### src/rtl/atm_session_if.sv
// Terminal-side bus for the ATM session controller: card/PIN entry,
// transaction requests and the controller's responses and status.
interface atm_session_if #(
   parameter int unsigned ID_W  = 4,
   parameter int unsigned PIN_W = 4,
   parameter int unsigned BAL_W = 18,
   parameter int unsigned AMT_W = 12
);
   logic             card_inserted;
   logic [ID_W-1:0]  card_id;
   logic             pin_valid;
   logic [PIN_W-1:0] pin;
   logic             req_valid;
   logic [1:0]       request;
   logic [AMT_W-1:0] amount;
   logic             ready;
   logic             resp_valid;
   logic             resp_ok;
   logic [BAL_W-1:0] balance_out;
   logic             card_eject;
   logic             locked_out;
   logic [2:0]       state_out;

   modport master (
      output card_inserted, card_id, pin_valid, pin, req_valid, request, amount,
      input  ready, resp_valid, resp_ok, balance_out, card_eject, locked_out, state_out
   );

   modport slave (
      input  card_inserted, card_id, pin_valid, pin, req_valid, request, amount,
      output ready, resp_valid, resp_ok, balance_out, card_eject, locked_out, state_out
   );
endinterface

### src/rtl/atm_session_ctrl.sv
// ATM session controller: card/PIN authentication, balance/deposit/withdraw
// against an internal account table. Define ATM_LOCKOUT_EN for PIN lockout.
module atm_session_ctrl #(
   parameter int unsigned NUM_ACCTS   = 8,
   parameter int unsigned ID_W        = 4,
   parameter int unsigned PIN_W       = 4,
   parameter int unsigned BAL_W       = 18,
   parameter int unsigned AMT_W       = 12,
   parameter int unsigned INIT_BAL    = 125000,
   parameter int unsigned DEP_LIMIT   = 2000,
   parameter int unsigned TIMEOUT_CYC = 1000,
   parameter int unsigned MAX_TRIES   = 3
) (
   input  logic          clk,
   input  logic          rst,
   atm_session_if.slave  bus
);
   localparam int unsigned IDX_W = (NUM_ACCTS > 1) ? $clog2(NUM_ACCTS) : 1;
   localparam int unsigned TMO_W = $clog2(TIMEOUT_CYC + 1);
   localparam int unsigned SUM_W = BAL_W + 1;

   typedef enum logic [2:0] {
      IDLE     = 3'd0,
      AUTH     = 3'd1,
      MENU     = 3'd2,
      BALANCE  = 3'd3,
      DEPOSIT  = 3'd4,
      WITHDRAW = 3'd5,
      EJECT    = 3'd6,
      LOCKED   = 3'd7
   } state_t;

   state_t           state, state_nxt;
   logic             card_prev;
   logic [TMO_W-1:0] idle_cnt;
   logic             timeout;
   logic [IDX_W-1:0] acct_idx, match_idx;
   logic             pin_match;
   logic [AMT_W-1:0] amt_q;
   logic [BAL_W-1:0] bal [NUM_ACCTS];
   logic [BAL_W-1:0] cur_bal, new_bal;
   logic [SUM_W-1:0] dep_sum;
   logic             op_state, op_ok;
   logic             resp_valid_q, resp_ok_q, eject_q;
   logic [BAL_W-1:0] bal_out_q;
   logic [NUM_ACCTS-1:0] lock_flag;

`ifdef ATM_LOCKOUT_EN
   localparam int unsigned TRY_W = $clog2(MAX_TRIES + 1);
   logic [TRY_W-1:0] fail_cnt;
   logic             last_try, auth_fail, id_hit;
   logic [IDX_W-1:0] id_idx;

   assign last_try  = (fail_cnt == TRY_W'(MAX_TRIES - 1));
   assign auth_fail = (state == AUTH) && bus.card_inserted && bus.pin_valid && !pin_match;

   // The lock lands on whichever account owns the presented ID, regardless of PIN.
   always_comb begin
      id_hit = 1'b0;
      id_idx = '0;
      for (int i = 0; i < NUM_ACCTS; i++) begin
         if (bus.card_id == ID_W'(i + 1)) begin
            id_hit = 1'b1;
            id_idx = IDX_W'(i);
         end
      end
   end

   always_ff @(posedge clk or negedge rst) begin
      if (!rst) begin
         fail_cnt  <= '0;
         lock_flag <= '0;
      end else begin
         if (state == IDLE)
            fail_cnt <= '0;
         else if (auth_fail)
            fail_cnt <= fail_cnt + 1'b1;
         if (state_nxt == LOCKED && id_hit)
            lock_flag[id_idx] <= 1'b1;
      end
   end
`else
   assign lock_flag = '0;
`endif

   always_comb begin
      pin_match = 1'b0;
      match_idx = '0;
      for (int i = 0; i < NUM_ACCTS; i++) begin
         if (bus.card_id == ID_W'(i + 1) && bus.pin == PIN_W'(i + 1) && !lock_flag[i]) begin
            pin_match = 1'b1;
            match_idx = IDX_W'(i);
         end
      end
   end

   assign timeout  = (idle_cnt == TMO_W'(TIMEOUT_CYC - 1));
   assign op_state = (state == BALANCE) || (state == DEPOSIT) || (state == WITHDRAW);

   // Deposit headroom is checked one bit wider so an overflowing sum is refused.
   always_comb begin
      cur_bal = bal[acct_idx];
      dep_sum = {1'b0, cur_bal} + SUM_W'(amt_q);
      new_bal = cur_bal;
      op_ok   = 1'b1;
      case (state)
         DEPOSIT: begin
            if (32'(amt_q) <= DEP_LIMIT && !dep_sum[BAL_W])
               new_bal = dep_sum[BAL_W-1:0];
            else
               op_ok = 1'b0;
         end
         WITHDRAW: begin
            if (BAL_W'(amt_q) <= cur_bal)
               new_bal = cur_bal - BAL_W'(amt_q);
            else
               op_ok = 1'b0;
         end
         default: ;
      endcase
   end

   always_comb begin
      state_nxt = state;
      case (state)
         IDLE: if (bus.card_inserted && !card_prev) state_nxt = AUTH;
         AUTH: begin
            if (!bus.card_inserted)
               state_nxt = IDLE;
            else if (bus.pin_valid) begin
               if (pin_match)
                  state_nxt = MENU;
`ifdef ATM_LOCKOUT_EN
               else if (last_try)
                  state_nxt = LOCKED;
`endif
            end else if (timeout)
               state_nxt = EJECT;
         end
         MENU: begin
            if (!bus.card_inserted)
               state_nxt = IDLE;
            else if (bus.req_valid) begin
               case (bus.request)
                  2'b00:   state_nxt = BALANCE;
                  2'b01:   state_nxt = DEPOSIT;
                  2'b10:   state_nxt = WITHDRAW;
                  default: state_nxt = EJECT;
               endcase
            end else if (timeout)
               state_nxt = EJECT;
         end
         BALANCE, DEPOSIT, WITHDRAW: state_nxt = MENU;
         EJECT:   if (!bus.card_inserted) state_nxt = IDLE;
         LOCKED:  state_nxt = EJECT;
         default: state_nxt = IDLE;
      endcase
   end

   // Inactivity only accumulates while parked in AUTH/MENU; any transition or PIN entry clears it.
   always_ff @(posedge clk or negedge rst) begin
      if (!rst) begin
         state        <= IDLE;
         card_prev    <= 1'b0;
         idle_cnt     <= '0;
         acct_idx     <= '0;
         amt_q        <= '0;
         resp_valid_q <= 1'b0;
         resp_ok_q    <= 1'b0;
         bal_out_q    <= '0;
         eject_q      <= 1'b0;
         for (int i = 0; i < NUM_ACCTS; i++)
            bal[i] <= BAL_W'(INIT_BAL);
      end else begin
         state     <= state_nxt;
         card_prev <= bus.card_inserted;
         if ((state == AUTH || state == MENU) && state_nxt == state &&
             !(state == AUTH && bus.pin_valid))
            idle_cnt <= idle_cnt + 1'b1;
         else
            idle_cnt <= '0;
         if (state == AUTH && state_nxt == MENU)
            acct_idx <= match_idx;
         if (state == MENU && bus.req_valid)
            amt_q <= bus.amount;
         resp_valid_q <= op_state;
         resp_ok_q    <= op_state && op_ok;
         if (op_state) begin
            bal[acct_idx] <= new_bal;
            bal_out_q     <= new_bal;
         end
         eject_q <= (state_nxt == EJECT) && (state != EJECT);
      end
   end

   assign bus.ready       = (state == MENU);
   assign bus.resp_valid  = resp_valid_q;
   assign bus.resp_ok     = resp_ok_q;
   assign bus.balance_out = bal_out_q;
   assign bus.card_eject  = eject_q;
   assign bus.state_out   = state;
`ifdef ATM_LOCKOUT_EN
   assign bus.locked_out  = (state == LOCKED);
`else
   assign bus.locked_out  = 1'b0;
`endif
endmodule

### src/flat_wrapper.sv
// flat-port wrapper written by rule: the top's interface ports become plain ports
module atm_session_ctrl_flat 
#(
   parameter int unsigned NUM_ACCTS   = 8,
   parameter int unsigned ID_W        = 4,
   parameter int unsigned PIN_W       = 4,
   parameter int unsigned BAL_W       = 18,
   parameter int unsigned AMT_W       = 12,
   parameter int unsigned INIT_BAL    = 125000,
   parameter int unsigned DEP_LIMIT   = 2000,
   parameter int unsigned TIMEOUT_CYC = 1000,
   parameter int unsigned MAX_TRIES   = 3
)
  (clk, rst, bus_card_inserted, bus_card_id, bus_pin_valid, bus_pin, bus_req_valid, bus_request, bus_amount, bus_ready, bus_resp_valid, bus_resp_ok, bus_balance_out, bus_card_eject, bus_locked_out, bus_state_out);
  atm_session_if #(.ID_W(ID_W), .PIN_W(PIN_W), .BAL_W(BAL_W), .AMT_W(AMT_W)) bus_i ();
  input  logic clk;
  input  logic rst;
  input wire logic [$bits(bus_i.card_inserted)-1:0] bus_card_inserted;
  input wire logic [$bits(bus_i.card_id)-1:0] bus_card_id;
  input wire logic [$bits(bus_i.pin_valid)-1:0] bus_pin_valid;
  input wire logic [$bits(bus_i.pin)-1:0] bus_pin;
  input wire logic [$bits(bus_i.req_valid)-1:0] bus_req_valid;
  input wire logic [$bits(bus_i.request)-1:0] bus_request;
  input wire logic [$bits(bus_i.amount)-1:0] bus_amount;
  output wire logic [$bits(bus_i.ready)-1:0] bus_ready;
  output wire logic [$bits(bus_i.resp_valid)-1:0] bus_resp_valid;
  output wire logic [$bits(bus_i.resp_ok)-1:0] bus_resp_ok;
  output wire logic [$bits(bus_i.balance_out)-1:0] bus_balance_out;
  output wire logic [$bits(bus_i.card_eject)-1:0] bus_card_eject;
  output wire logic [$bits(bus_i.locked_out)-1:0] bus_locked_out;
  output wire logic [$bits(bus_i.state_out)-1:0] bus_state_out;
  assign bus_i.card_inserted = bus_card_inserted;
  assign bus_i.card_id = bus_card_id;
  assign bus_i.pin_valid = bus_pin_valid;
  assign bus_i.pin = bus_pin;
  assign bus_i.req_valid = bus_req_valid;
  assign bus_i.request = bus_request;
  assign bus_i.amount = bus_amount;
  assign bus_ready = bus_i.ready;
  assign bus_resp_valid = bus_i.resp_valid;
  assign bus_resp_ok = bus_i.resp_ok;
  assign bus_balance_out = bus_i.balance_out;
  assign bus_card_eject = bus_i.card_eject;
  assign bus_locked_out = bus_i.locked_out;
  assign bus_state_out = bus_i.state_out;
  atm_session_ctrl #(.NUM_ACCTS(NUM_ACCTS), .ID_W(ID_W), .PIN_W(PIN_W), .BAL_W(BAL_W), .AMT_W(AMT_W), .INIT_BAL(INIT_BAL), .DEP_LIMIT(DEP_LIMIT), .TIMEOUT_CYC(TIMEOUT_CYC), .MAX_TRIES(MAX_TRIES)) u_core (.clk(clk), .rst(rst), .bus(bus_i));
endmodule
### config.mk
export PLATFORM = asap7
export DESIGN_NAME = atm_session_ctrl_flat
export DESIGN_NICKNAME = d
export VERILOG_FILES = /design/src/rtl/atm_session_if.sv /design/src/rtl/atm_session_ctrl.sv /design/src/flat_wrapper.sv
export SDC_FILE = /design/constraint.sdc
export NUM_CORES = 1
export LEC_CHECK = 0
export BUFFER_PORTS_ARGS = -buffer_cell BUFx2_ASAP7_75t_R
export CAP_MARGIN = 20
export CORE_AREA = 2.5 2.5 23.4 23.6
export CORNER = TC
export DETAILED_ROUTE_END_ITERATION = 10
export DIE_AREA = 0 0 25.9 26.1
export GPL_ROUTABILITY_DRIVEN = 1
export PLACE_DENSITY = 0.62
export REMOVE_ABC_BUFFERS = 1
export SLEW_MARGIN = 10
export SYNTH_ARGS = -nofsm -noshare
export SYNTH_HDL_FRONTEND = slang
export SYNTH_SLANG_ARGS = --single-unit
### constraint.sdc
# times in ps, capacitances in fF
create_clock -name clk -period 1740 [get_ports clk]
set_input_delay 0 -clock clk [delete_from_list [all_inputs] [get_ports clk]]
set_output_delay 0 -clock clk [all_outputs]
set_load 2 [all_outputs]
# After elaboration in Yosys (flattened, before gate mapping)

Cells that the tools add are included.

Flip-flop bits (word level): 194
Logic and storage cells: 120

Add/subtract/negate cells: 3
Order comparisons: 4
Equality and inequality tests: 30
Multiplexer cells: 38
Bitwise operators: 1
Reductions and logical operators: 27

Operators by type and width:

| cell                  | count |
|---|---|
| $bwmux 144            | 1 |
| $mux 18               | 5 |
| $bmux 18 s3           | 1 |
| $demux 18 s3          | 1 |
| $mux 3                | 12 |
| $pmux 18 s2           | 1 |
| $eq 4x3->1 const B    | 8 |
| $add 18x12->19        | 1 |
| $le 12x18->1          | 1 |
| $logic_and 1x1->1     | 18 |
| $pmux 3 s6            | 1 |
| $sub 18x12->18        | 1 |
| $eq 4x2->1 const B    | 4 |
| $eq 3x3->1 const B    | 5 |
| $le 12x11->1 const B  | 1 |
| $mux 1                | 11 |
| $add 10x1->10 const B | 1 |
| $eq 10x10->1 const B  | 1 |
| $mux 10               | 1 |
| $eq 3x2->1 const B    | 3 |
| $pmux 3 s3            | 1 |
| $eq 4x1->1 const B    | 2 |
| $eq 4x4->1 const B    | 2 |
| $ge 4x4->1 const B    | 1 |
| other kinds (14)      | 19 |

# Longest topological paths before layout

Gate-level depths: netlist of run 1.

Word-level depth: 18
Depth in mapped cells: 22

# Worst setup path before layout of run 1

No wires, ideal clock.

Path kind: reg2reg
From: register u_core.acct_idx[0]
To: register u_core.bal[137] (netlist bit)
Setup time: 8.5 ps
Arrival: 645.4 ps
Data required time: 1731.5 ps
Slack: 1086.1 ps
Cell stages (with the launch flop): 22
Path buffers: 6
Period minus slack after synthesis: 653.9 ps
Path through: DFFASRHQNx1 BUFx6f BUFx6f BUFx3 AND2x2 OA211x2 AO21x1 NOR2x1 OR2x2 FAx1 OA33x2 AO32x1 OA211x2 OAI21x1 AO21x1 BUFx6f NAND2x2 AO222x2 BUFx6f OR5x1 BUFx3 AO22x2

Cells in the longest elaborated chain, start to end: 10

Ends and longest elaborated chain:

| what                                        | line                                             | text |
|---|---|---|
| start: declaration                          | atm_session_ctrl.sv:37                           | `logic [IDX_W-1:0] acct_idx, match_idx;` |
| start signal: assignment                    | atm_session_ctrl.sv:183                          | `acct_idx <= match_idx;` |
| $not 3->4 (implied by the code) (*)         | atm_session_ctrl.sv:102, atm_session_ctrl.sv:189 |  |
| $bmux 18 s3                                 | atm_session_ctrl.sv:102                          | `cur_bal = bal[acct_idx];` |
| $mux 18 (implied by the code) (2 in series) | atm_session_ctrl.sv:102                          |  |
| $add 18x12->19                              | atm_session_ctrl.sv:103                          | `dep_sum = {1'b0, cur_bal} + SUM_W'(amt_q);` |
| $logic_not 1->1                             | atm_session_ctrl.sv:108                          | `if (32'(amt_q) <= DEP_LIMIT && !dep_sum[BAL_W])` |
| $logic_and 1x1->1                           | atm_session_ctrl.sv:108                          |  |
| $mux 18                                     | atm_session_ctrl.sv:108                          |  |
| $pmux 18 s2                                 | atm_session_ctrl.sv:106                          | `case (state)` |
| $bwmux 144 (*)                              | atm_session_ctrl.sv:189                          | `bal[acct_idx] <= new_bal;` |
| end signal: indexed assignment              | atm_session_ctrl.sv:173                          | `bal[i] <= BAL_W'(INIT_BAL);` |
| end signal: indexed assignment              | atm_session_ctrl.sv:189                          |  |
| end: declaration                            | atm_session_ctrl.sv:40                           | `logic [BAL_W-1:0] bal [NUM_ACCTS];` |

Mark *: on every way between the ends. The rest lies on a longest branch, timed or not. The select of a mux whose other input is x is not followed.
A chain may end at the register's enable or synchronous reset.

# Worst setup path after layout of run 1

From: register u_core.acct_idx[0]
To: register u_core.bal_out_q[11], in the netlist u_core.bus.balance_out[11]

Cells in the longest elaborated chain, start to end: 9

Ends and longest elaborated chain:

| what                                            | line                    | text |
|---|---|---|
| $not 3->4 (implied by the code) (*)             | atm_session_ctrl.sv:102 |  |
| $bmux 18 s3 (*)                                 | atm_session_ctrl.sv:102 |  |
| $mux 18 (implied by the code) (*) (2 in series) | atm_session_ctrl.sv:102 |  |
| $add 18x12->19                                  | atm_session_ctrl.sv:103 |  |
| $logic_not 1->1                                 | atm_session_ctrl.sv:108 |  |
| $logic_and 1x1->1                               | atm_session_ctrl.sv:108 |  |
| $mux 18                                         | atm_session_ctrl.sv:108 |  |
| $pmux 18 s2 (*)                                 | atm_session_ctrl.sv:106 |  |
| end signal: assignment                          | atm_session_ctrl.sv:190 | `bal_out_q <= new_bal;` |
| end: declaration                                | atm_session_ctrl.sv:45  | `logic [BAL_W-1:0] bal_out_q;` |

Marks and branches as above.

==> impl_metrics.json, run 1 <==
{
  "hold_viol": 0,
  "ys_seq_elements": 194,
  "cts_resized": 0,
  "synth_warnings": 1,
  "crit_type": "reg2reg",
  "drive_above_1_share": 0.352,
  "swShare": 0.448,
  "cts_hold_buf": 97,
  "avgSynthCellArea_um2": 0.136,
  "placedCellCount": 1647,
  "irDropWorstVdd_uv": 1420,
  "die_area_um2": 676,
  "synthFlopType": "DFFASRHQNx1",
  "clk_pin_slew_ps": 19,
  "antenna_left": 0,
  "critPathTopFamily": "compound AO/OA/AOI/OAI gates",
  "cts_buffer_depth": 2,
  "final_area_um2": 205,
  "ys_seq_area_frac": 0.406,
  "outcome": "finished, final reports clean",
  "fin_tns_setup_ps": 0,
  "grt_pass1_wl_mm": 6.70,
  "fp.dieW_um": 25.9,
  "p_clk_frac": 0.104,
  "path_cells": "BUFx6f, BUFx24, AND2x2, OA211x2, AO21x1, NOR2x1, OR2x2, FAx1, OA33x2, AO32x1, OA211x2, OAI21x1, AO21x1, NAND2x2, AO222x2, OR5x1, AO22x2",
  "cts_made_buffers": 17,
  "syn2layout_area_growth_pct": 12.8,
  "fin_skew_ps": 8.32,
  "setup_viol": 0,
  "cp.arrival_ps": 983,
  "drt-initial-drc-count": 325,
  "initial_core_util": 0.418,
  "vias": 13480,
  "crit_fanout": 65,
  "maxSlewHeadroom": 0.111,
  "drt_pass1_iterations": 4,
  "synthCells": 1331,
  "p_leak_nw": 139,
  "placed_area_um2": 191,
  "combPwrFrac": 0.650,
  "rsz0062_at_grt": "false",
  "via_per_inst": 7.58,
  "holdCritPathClass": "in2async",
  "io_pins": 53,
  "fin_cells": 1779,
  "port_buffers": 51,
  "p_total_mw": 0.994,
  "synth_top_area_share": 0.406,
  "p_per_area_nw_per_um2": 4860,
  "drv_slew": 0,
  "cts_setup_buffers": 0,
  "placementRows": 77,
  "globalplace.congestion": 0.586,
  "worstSetupEndpointType": "flop",
  "nets": 1641,
  "fin_crit_sh": 0.517,
  "drc": 0,
  "grt_start_max_net_pins": 113,
  "period_minus_slack_ps": 899,
  "worstSetupStartpointType": "flop",
  "yosysUniqueCellTypes": 50,
  "synthArstFlopShare": 1.00,
  "diodes": 0,
  "cts_max_level": 4,
  "p_sw_mw": 0.445,
  "cts-root-buf": "BUFx4",
  "cts_tree": "done",
  "path_buf_inv": 2,
  "wl_per_cell_um": 2.51,
  "cp.required_ps": 1824,
  "utilization": 0.472,
  "synth_area_leaders": "DFFASRHQNx1 41%, NAND2x1 8.0%, OA21x2 7.9%, AO21x1 5.3%, NOR2x1 4.3%",
  "coreArea_um2": 433,
  "drt-total-wl_mm": 4.47,
  "clock_latency_ps": 95,
  "grt_pass1_vias": 11662,
  "grtUsageTotal": 0.0789,
  "seqPwrFrac": 0.246,
  "numClockSinks": 194,
  "slowest_stage": "DFFASRHQNx1",
  "post-dp-hpwl_mm": 3.00,
  "p_int_mw": 0.548,
  "synth_area_um2": 181,
  "yosysTopAreaCell": "DFFASRHQNx1",
  "slowest_delay_ps": 132,
  "cap_violations": 0,
  "max_freq_mhz": 1110,
  "worstMarginPinSlew_ps": 285,
  "die_y_um": 26.1,
  "fillCellCount": 2231,
  "overflow": 0
}
==> tightest hold or removal path, stage by stage <==
cell	delay [ps]
BUFx2	13
BUFx2	15
BUFx2	17
BUFx6f	14
BUFx2	15
BUFx2	64
==> Yosys cell counts, types with 4 or more instances <==
cell type,instances
AND2x2,43
AND3x1,31
AND4x1,6
AND5x1,4
AO21x1,109
AO221x1,8
AO22x2,9
AO32x1,9
AO33x2,6
AOI211x1,5
AOI21x1,14
AOI22x1,4
BUFx2,70
BUFx3,10
BUFx6f,6
DFFASRHQNx1,194
INVx1,116
MAJx2,12
NAND2x1,165
NOR2x1,89
NOR3x1,6
OA211x2,50
OA21x2,141
OA33x2,4
OAI21x1,20
OR2x2,63
OR3x1,47
OR4x1,15
OR5x1,5
XNOR2x2,28
XOR2x2,10
==> flip-flops by register name, summed over array words and instances (netlist names) <==
signal and cells:
u_core.bus.state_out 3, u_core.idle_cnt 10, u_core.bus.balance_out 18, u_core.bus.resp_valid 1, u_core.bal 144, u_core.bus.card_eject 1
u_core.card_prev 1, u_core.bus.resp_ok 1, u_core.amt_q 12, u_core.acct_idx 3
==> worst paths after layout <==
path,startpoint,to,slack [ps],depth (start not counted)
worst max-delay path,u_core.acct_idx[0],u_core.bus.balance_out[11],841,17
worst min-delay path,rst,u_core.amt_q[9],0.1,6
worst max register to register,u_core.acct_idx[0],u_core.bus.balance_out[11],841,17
worst min register to register,u_core.bus.balance_out[9],u_core.bus.balance_out[9],70,2
max in group asynchronous,rst,u_core.bal[104],1347,8
min in group clk,bus_request[1],u_core.bus.state_out[2],8,5
==> power by group through the flow <==
stage                     clock, mW  sequential (mW)  combinational [mW]
after floorplan                   0            0.253               0.542
after global placement            0            0.248               0.627
after detailed placement          0            0.248               0.629
after CTS                     0.105            0.245               0.640
after global routing          0.109            0.248               0.673
final                         0.103            0.245               0.645
==> through the flow <==
| stage | hold slack (ps) | setup WS [ps] |
|---|---|---|
| 2_1_floorplan | -26.7 | 595 |
| 6_report | 0.131 | 841 |
| 5_1_grt | 0.297 | 817 |
| 3_3_place_gp | 0.327 | 890 |
| 3_5_place_dp | -0.653 | 884 |
| 4_1_cts | 2.17 | 874 |
==> metal layers <==
layer,routed length (um),track usage,vias to the layer above
M3,2290,0.165,721
M4,347,0.0196,98
M2,1710,0.178,7777
M1,-,-,4882
M6,0,0,0
M5,120,0.0205,2
M7,0,0,-
==> kinds of logic (layout without fill, tap and decap cells) <==
family          count (synthesis)  after routing  synth area share
buf+inv                       205            306            0.0680
xor+xnor                       39             39            0.0346
flops                         194            194             0.406
fa+ha+maj                      14             14            0.0109
compound gates                397            397             0.241
simple gates                  480            480             0.239
other cells                     2            195          0.000483
==> cell type report <==
| cell class | count | area (um^2) | share of cell area |
|---|---|---|---|
| Clock buffer | 18 | 3.54 | 0.0173 |
| Clock inverter | 14 | 1.91 | 0.00934 |
| Inverter | 118 | 5.22 | 0.0255 |
| Multi-Input combinational cell | 930 | 95.3 | 0.466 |
| Sequential cell | 194 | 73.5 | 0.360 |
| Tap cell | 154 | 4.49 | 0.0220 |
| Tie cell | 195 | 8.53 | 0.0417 |
| Timing Repair Buffer | 156 | 12.0 | 0.0587 |
==> cell usage in the layout (no fill, tap or decap), types with 16 or more instances in the layout <==
master	synthesis	routed
AND2x2	43	43
XNOR2x2	28	28
NOR2x1	89	89
AO21x1	109	109
OA21x2	141	141
OR2x2	63	63
AND3x1	31	31
TIEHIx1	1	194
OA211x2	50	50
BUFx10	0	16
INVx1	116	116
NAND2x1	165	165
OR3x1	47	47
BUFx2	70	149
DFFASRHQNx1	194	194
OAI21x1	20	20
Power figures use the tool's default switching activity.
==> run 2: changes to the inputs <==
PLACE_DENSITY = 0.64   (was 0.62)
clock period = 821 ps   (was 1740 ps; I/O delays follow)
==> run 2 against run 1 <==
Maximum frequency is 24% higher. Largest power group unchanged. Clock skew is 0.33 ps higher. Largest cell class unchanged. Sequential share of layout area is 0.061 points lower. Global-route usage hardly changed. First-iteration DRC count is 5.8% higher. Clock-buffer cell count is 1 higher. Wire length is 1.3% higher. Critical endpoint is now u_core.bal[137]. Cell count is 0.34% higher.
==> impl_metrics.json, run 2 (same netlist as run 1, synthesis figures left out) <==
{
  "r2r_cells": 14,
  "grt_start_max_net_pins": 111,
  "combPwrFrac": 0.650,
  "drc": 0,
  "crit_fanout": 52,
  "worstSetupStartpointType": "flop",
  "path_cells": "BUFx6f, BUFx6f, NOR2x1, AO21x1, AO32x1, OA33x2, AO32x1, OA211x2, OAI21x1, AO21x1, NAND2x2, AO222x2, OR5x1, AO22x2",
  "wl_per_cell_um": 2.53,
  "routed-wl-m4_um": 425,
  "vias": 13629,
  "fin_crit_sh": 0.883,
  "grt_pass1_wl_mm": 6.75,
  "diodes": 0,
  "worstMarginPinSlew_ps": 257,
  "maxSlewHeadroom": 0.197,
  "fin_skew_ps": 8.66,
  "grtUsageTotal": 0.0791,
  "rsz0062_at_grt": "false",
  "p_sw_mw": 0.935,
  "largest_reg_flops": 144,
  "m3WireLength_mm": 2.29,
  "seqPwrFrac": 0.248,
  "via_per_inst": 7.64,
  "p_total_mw": 2.10,
  "placementRows": 77,
  "cts-root-buf": "BUFx4",
  "die_area_um2": 676,
  "highest_layer": "M5",
  "worstSetupEndpointType": "flop",
  "p_leak_nw": 140,
  "cts_buffer_depth": 2,
  "cts_tree": "done",
  "p_int_mw": 1.17,
  "swShare": 0.445,
  "grt_pass1_vias": 11807,
  "whs_path_depth": 6,
  "outcome": "finished, final reports clean",
  "clk_pin_slew_ps": 19,
  "fp.dieW_um": 25.9,
  "cts_max_level": 4,
  "m2Wirelength_mm": 1.71,
  "cap_violations": 0,
  "cp.required_ps": 903,
  "max_freq_mhz": 1380,
  "largest_register": "u_core.bal",
  "numClockSinks": 194,
  "post-dp-hpwl_mm": 3.05,
  "p_clk_frac": 0.103,
  "coreArea_um2": 433,
  "utilization": 0.473,
  "hold_viol": 0,
  "drt-total-wl_mm": 4.52,
  "initial_core_util": 0.418,
  "port_buffers": 51,
  "cts_made_buffers": 17,
  "syn2layout_area_growth_pct": 13.0,
  "drive_above_1_share": 0.354,
  "die_y_um": 26.1,
  "p_per_area_nw_per_um2": 10200,
  "nets": 1647,
  "drv_slew": 0,
  "overflow": 0,
  "drt-initial-drc-count": 344,
  "setup_viol": 0,
  "clock_latency_ps": 94,
  "crit_type": "reg2reg",
  "most-common-layout-cells": "194 x DFFASRHQNx1, 194 x TIEHIx1, 165 x NAND2x1",
  "antenna_left": 0,
  "irDropWorstVdd_uv": 2910,
  "period_minus_slack_ps": 725,
  "globalplace.congestion": 0.661,
  "cts_setup_buffers": 0,
  "holdCritPathClass": "in2reg",
  "slowest_delay_ps": 115,
  "drt_pass1_iterations": 4,
  "cts_hold_buf": 98,
  "slowest_stage": "DFFASRHQNx1",
  "cp.arrival_ps": 807,
  "io_pins": 53
}
## run 2: cell count changes in the layout (fill, tap and decap cells not counted), sizes merged
cell,change
BUF,+7
INV,+1
CKINVDC,-2
## run 2: layer usage
layer  GRT usage  up-vias
M1             -     4895
M4        0.0214       98
M6             0        0
M2         0.182     7794
M7             0        -
M5        0.0137        0
M3         0.166      842
## run 2: power groups by stage
| stage | Clock (mW) | Sequential, mW | Combinational, mW |
|---|---|---|---|
| floorplan | 0 | 0.537 | 1.15 |
| CTS | 0.217 | 0.519 | 1.35 |
| finish | 0.215 | 0.520 | 1.36 |
| global route | 0.225 | 0.527 | 1.42 |
| global placement | 0 | 0.525 | 1.33 |
| detailed placement | 0 | 0.525 | 1.33 |
## run 2: path summary, 6_finish.rpt
| kind | from | end | slack (ps) |
|---|---|---|---|
| max | u_core.acct_idx[0] | u_core.bal[137] | 96 |
| min in group asynchronous | rst | u_core.bal[108] | 16 |
| min | bus_card_id[3] | u_core.acct_idx[2] | 7 |
| max in group asynchronous | rst | u_core.bal[85] | 650 |
| max reg2reg | u_core.acct_idx[0] | u_core.bal[137] | 96 |
| min reg2reg | u_core.bus.balance_out[7] | u_core.bus.balance_out[7] | 70 |
## run 2: cell type report
type	instances	area (um^2)
Sequential cell	194	73.5
Clock inverter	13	1.25
Inverter	118	5.22
Fill cell	2167	228
Timing Repair Buffer	162	12.8
Multi-Input combinational cell	930	95.3
Clock buffer	19	3.75
Tap cell	154	4.49
Tie cell	195	8.53
## run 2: worst max-delay path, delay by kind of cell (launching register included)
kind	cells	cell delay (ps)
and+or+nand+nor	3	117
buffers and inverters	2	92
DFF	1	115
AOI/OAI and AO/OA	9	367
## run 2: through the flow
stage / setup TNS, ps / cells / worst slack, ps / cell area, um^2 / hold WS, ps
finish: 0 / 1785 / 95.9 / 205 / 7.20
global route: 0 / 1785 / 85.4 / 205 / 3.28
CTS: 0 / 1783 / 111 / 204 / 4.10
detailed placement: 0 / 1653 / 117 / 192 / 13.2
global placement: 0 / 1653 / 127 / 192 / 11.9
floorplan: -44026 / 1437 / -324 / 183 / -26.7
==> run 3: changes to the inputs <==
PLACE_DENSITY = unset   (was 0.64)
==> run 3 against run 2 <==
The run now ends with hold timing unresolved. Clock skew is 1.4 ps lower. Maximum frequency shrank 0.93%. Via count fell by 1.4%. Sequential power barely moved. Largest cell class unchanged.
==> impl_metrics.json, run 3 (same netlist as run 1, synthesis figures left out) <==
{
  "placementRows": 77,
  "p_int_mw": 1.17,
  "initial_core_util": 0.418,
  "largest_register": "u_core.bal",
  "numClockSinks": 194,
  "setup_viol": 0,
  "post-dp-hpwl_mm": 3.06,
  "cts_made_buffers": 17,
  "drv_slew": 0,
  "grtUsageTotal": 0.0794,
  "max_freq_mhz": 1370,
  "hold_viol": 4,
  "crit-reg2reg-capture": "u_core.bus.balance_out[11]",
  "crit-reg2reg-launch": "u_core.acct_idx[2]",
  "rsz0062_at_grt": "false",
  "syn2layout_area_growth_pct": 12.8,
  "overflow": 0,
  "grt_pass1_wl_mm": 6.77,
  "period_minus_slack_ps": 732,
  "fillCellCount": 2217,
  "placed_area_um2": 192,
  "vias": 13438,
  "seqPwrFrac": 0.247,
  "via_per_inst": 7.57,
  "drc": 0,
  "crit_start": "u_core.acct_idx[2]",
  "globalplace.congestion": 0.597,
  "violations": "hold timing",
  "drt-total-wl_mm": 4.52,
  "nets": 1638,
  "cts_max_level": 4,
  "cts_buffer_depth": 2,
  "final_area_um2": 205,
  "fin_tns_setup_ps": 0,
  "most-common-layout-cells": "194 x DFFASRHQNx1, 194 x TIEHIx1, 165 x NAND2x1",
  "grt_start_max_net_pins": 102,
  "largest_reg_flops": 144,
  "irDropWorstVdd_uv": 3050,
  "busiest_layer": "M2",
  "p_clk_frac": 0.105,
  "grt_util_m4": 0.0228,
  "holdCritPathClass": "in2async",
  "fp.dieW_um": 25.9,
  "drt_pass1_iterations": 4,
  "wl_per_cell_um": 2.54,
  "grt_pass1_vias": 11818,
  "port_buffers": 51,
  "clock_latency_ps": 92,
  "cp.arrival_ps": 814,
  "gr-usage-m2": 0.181,
  "swShare": 0.443,
  "outcome": "finished, violations left",
  "crit_fanout": 19,
  "cts_tree": "done",
  "p_sw_mw": 0.929,
  "worstSetupEndpointType": "flop",
  "grt_use_m3": 0.167,
  "worstSetupStartpointType": "flop",
  "io_pins": 53,
  "r2r_cells": 12,
  "cp.required_ps": 903,
  "fin_crit_sh": 0.891,
  "r2r_setup_slack_ps": 89,
  "p_leak_nw": 138,
  "antenna_left": 0,
  "drive_above_1_share": 0.351,
  "drt-initial-drc-count": 329,
  "cap_violations": 0,
  "maxSlewHeadroom": 0.168,
  "die_area_um2": 676,
  "diodes": 0,
  "fin_skew_ps": 7.24,
  "coreArea_um2": 433,
  "worstMarginPinSlew_ps": 266,
  "p_per_area_nw_per_um2": 10200,
  "clk_pin_slew_ps": 21,
  "crit_type": "reg2reg",
  "cts-root-buf": "BUFx4",
  "fin_hold_ws_ps": -1.69,
  "die_y_um": 26.1,
  "combPwrFrac": 0.648
}
-- run 3: cell count changes in the layout (fill, tap and decap cells not counted), sizes merged --
cell     change
BUF          -8
INV          -5
CKINVDC      +4
-- run 3: what timing repair did --
action                                 CTS  global route
setup buffers                            0             0
endpoints found under the hold margin  113             0
hold buffers                            95             0
-- run 3: power groups by stage --
| stage | Combinational (mW) | Clock [mW] | Sequential, mW |
|---|---|---|---|
| after global placement | 1.33 | 0 | 0.523 |
| after detailed placement | 1.33 | 0 | 0.523 |
| final | 1.36 | 0.219 | 0.518 |
| after CTS | 1.35 | 0.221 | 0.517 |
| after floorplan | 1.15 | 0 | 0.537 |
| after global routing | 1.42 | 0.229 | 0.525 |
-- run 3: through the flow --
stage | power [mW] | setup slack, ps | hold slack (ps) | cells | util
after detailed placement | 1.85 | 111 | 13.9 | 1649 | 0.442
after global routing | 2.17 | 79.8 | 1.32 | 1776 | 0.472
after global placement | 1.85 | 119 | 13.5 | 1649 | 0.442
after CTS | 2.09 | 103 | 5.27 | 1776 | 0.472
final | 2.10 | 89.1 | -1.69 | 1776 | 0.472
after floorplan | 1.69 | -324 | -26.7 | 1437 | -
-- run 3: layout make-up --
type,instances,area (um^2),area share
clock buffer,20,3.89,0.0190
sequential,194,73.5,0.360
timing repair buffer,153,11.5,0.0565
tap,154,4.49,0.0220
inverter,118,5.22,0.0255
tie,195,8.53,0.0417
multi-input combinational,930,95.3,0.466
clock inverter,12,2.00,0.00977
-- run 3: how the worst max path moves through the flow --
| stage | to | slack (ps) | cells after the start |
|---|---|---|---|
| after floorplan | u_core.bal[137] | -324 | 15 |
| after global placement | u_core.bus.balance_out[11] | 119 | 15 |
| after detailed placement | u_core.bus.balance_out[11] | 111 | 15 |
| after CTS | u_core.bus.balance_out[11] | 103 | 15 |
| after global routing | u_core.bus.balance_out[11] | 80 | 15 |
| final | u_core.bus.balance_out[11] | 89 | 12 |
-- run 3: critical path, stage by stage (launching register included) --
cell and delay [ps]:
DFFASRHQNx1 113, INVx1 59, AND2x2 67, AO33x2 64, OR3x1 48, AND2x2 37
AND5x1 32, AO21x1 53, INVx2 39, NAND2x2 18, AO222x2 58, OR5x1 76
AO22x2 40
-- run 3: routing by layer --
| metal | vias to the layer above | wire length [um] |
|---|---|---|
| M1 | 4876 | - |
| M2 | 7726 | 1780 |
| M3 | 754 | 2290 |
| M4 | 82 | 361 |
| M5 | 0 | 94 |
| M6 | 0 | 0 |
| M7 | - | 0 |
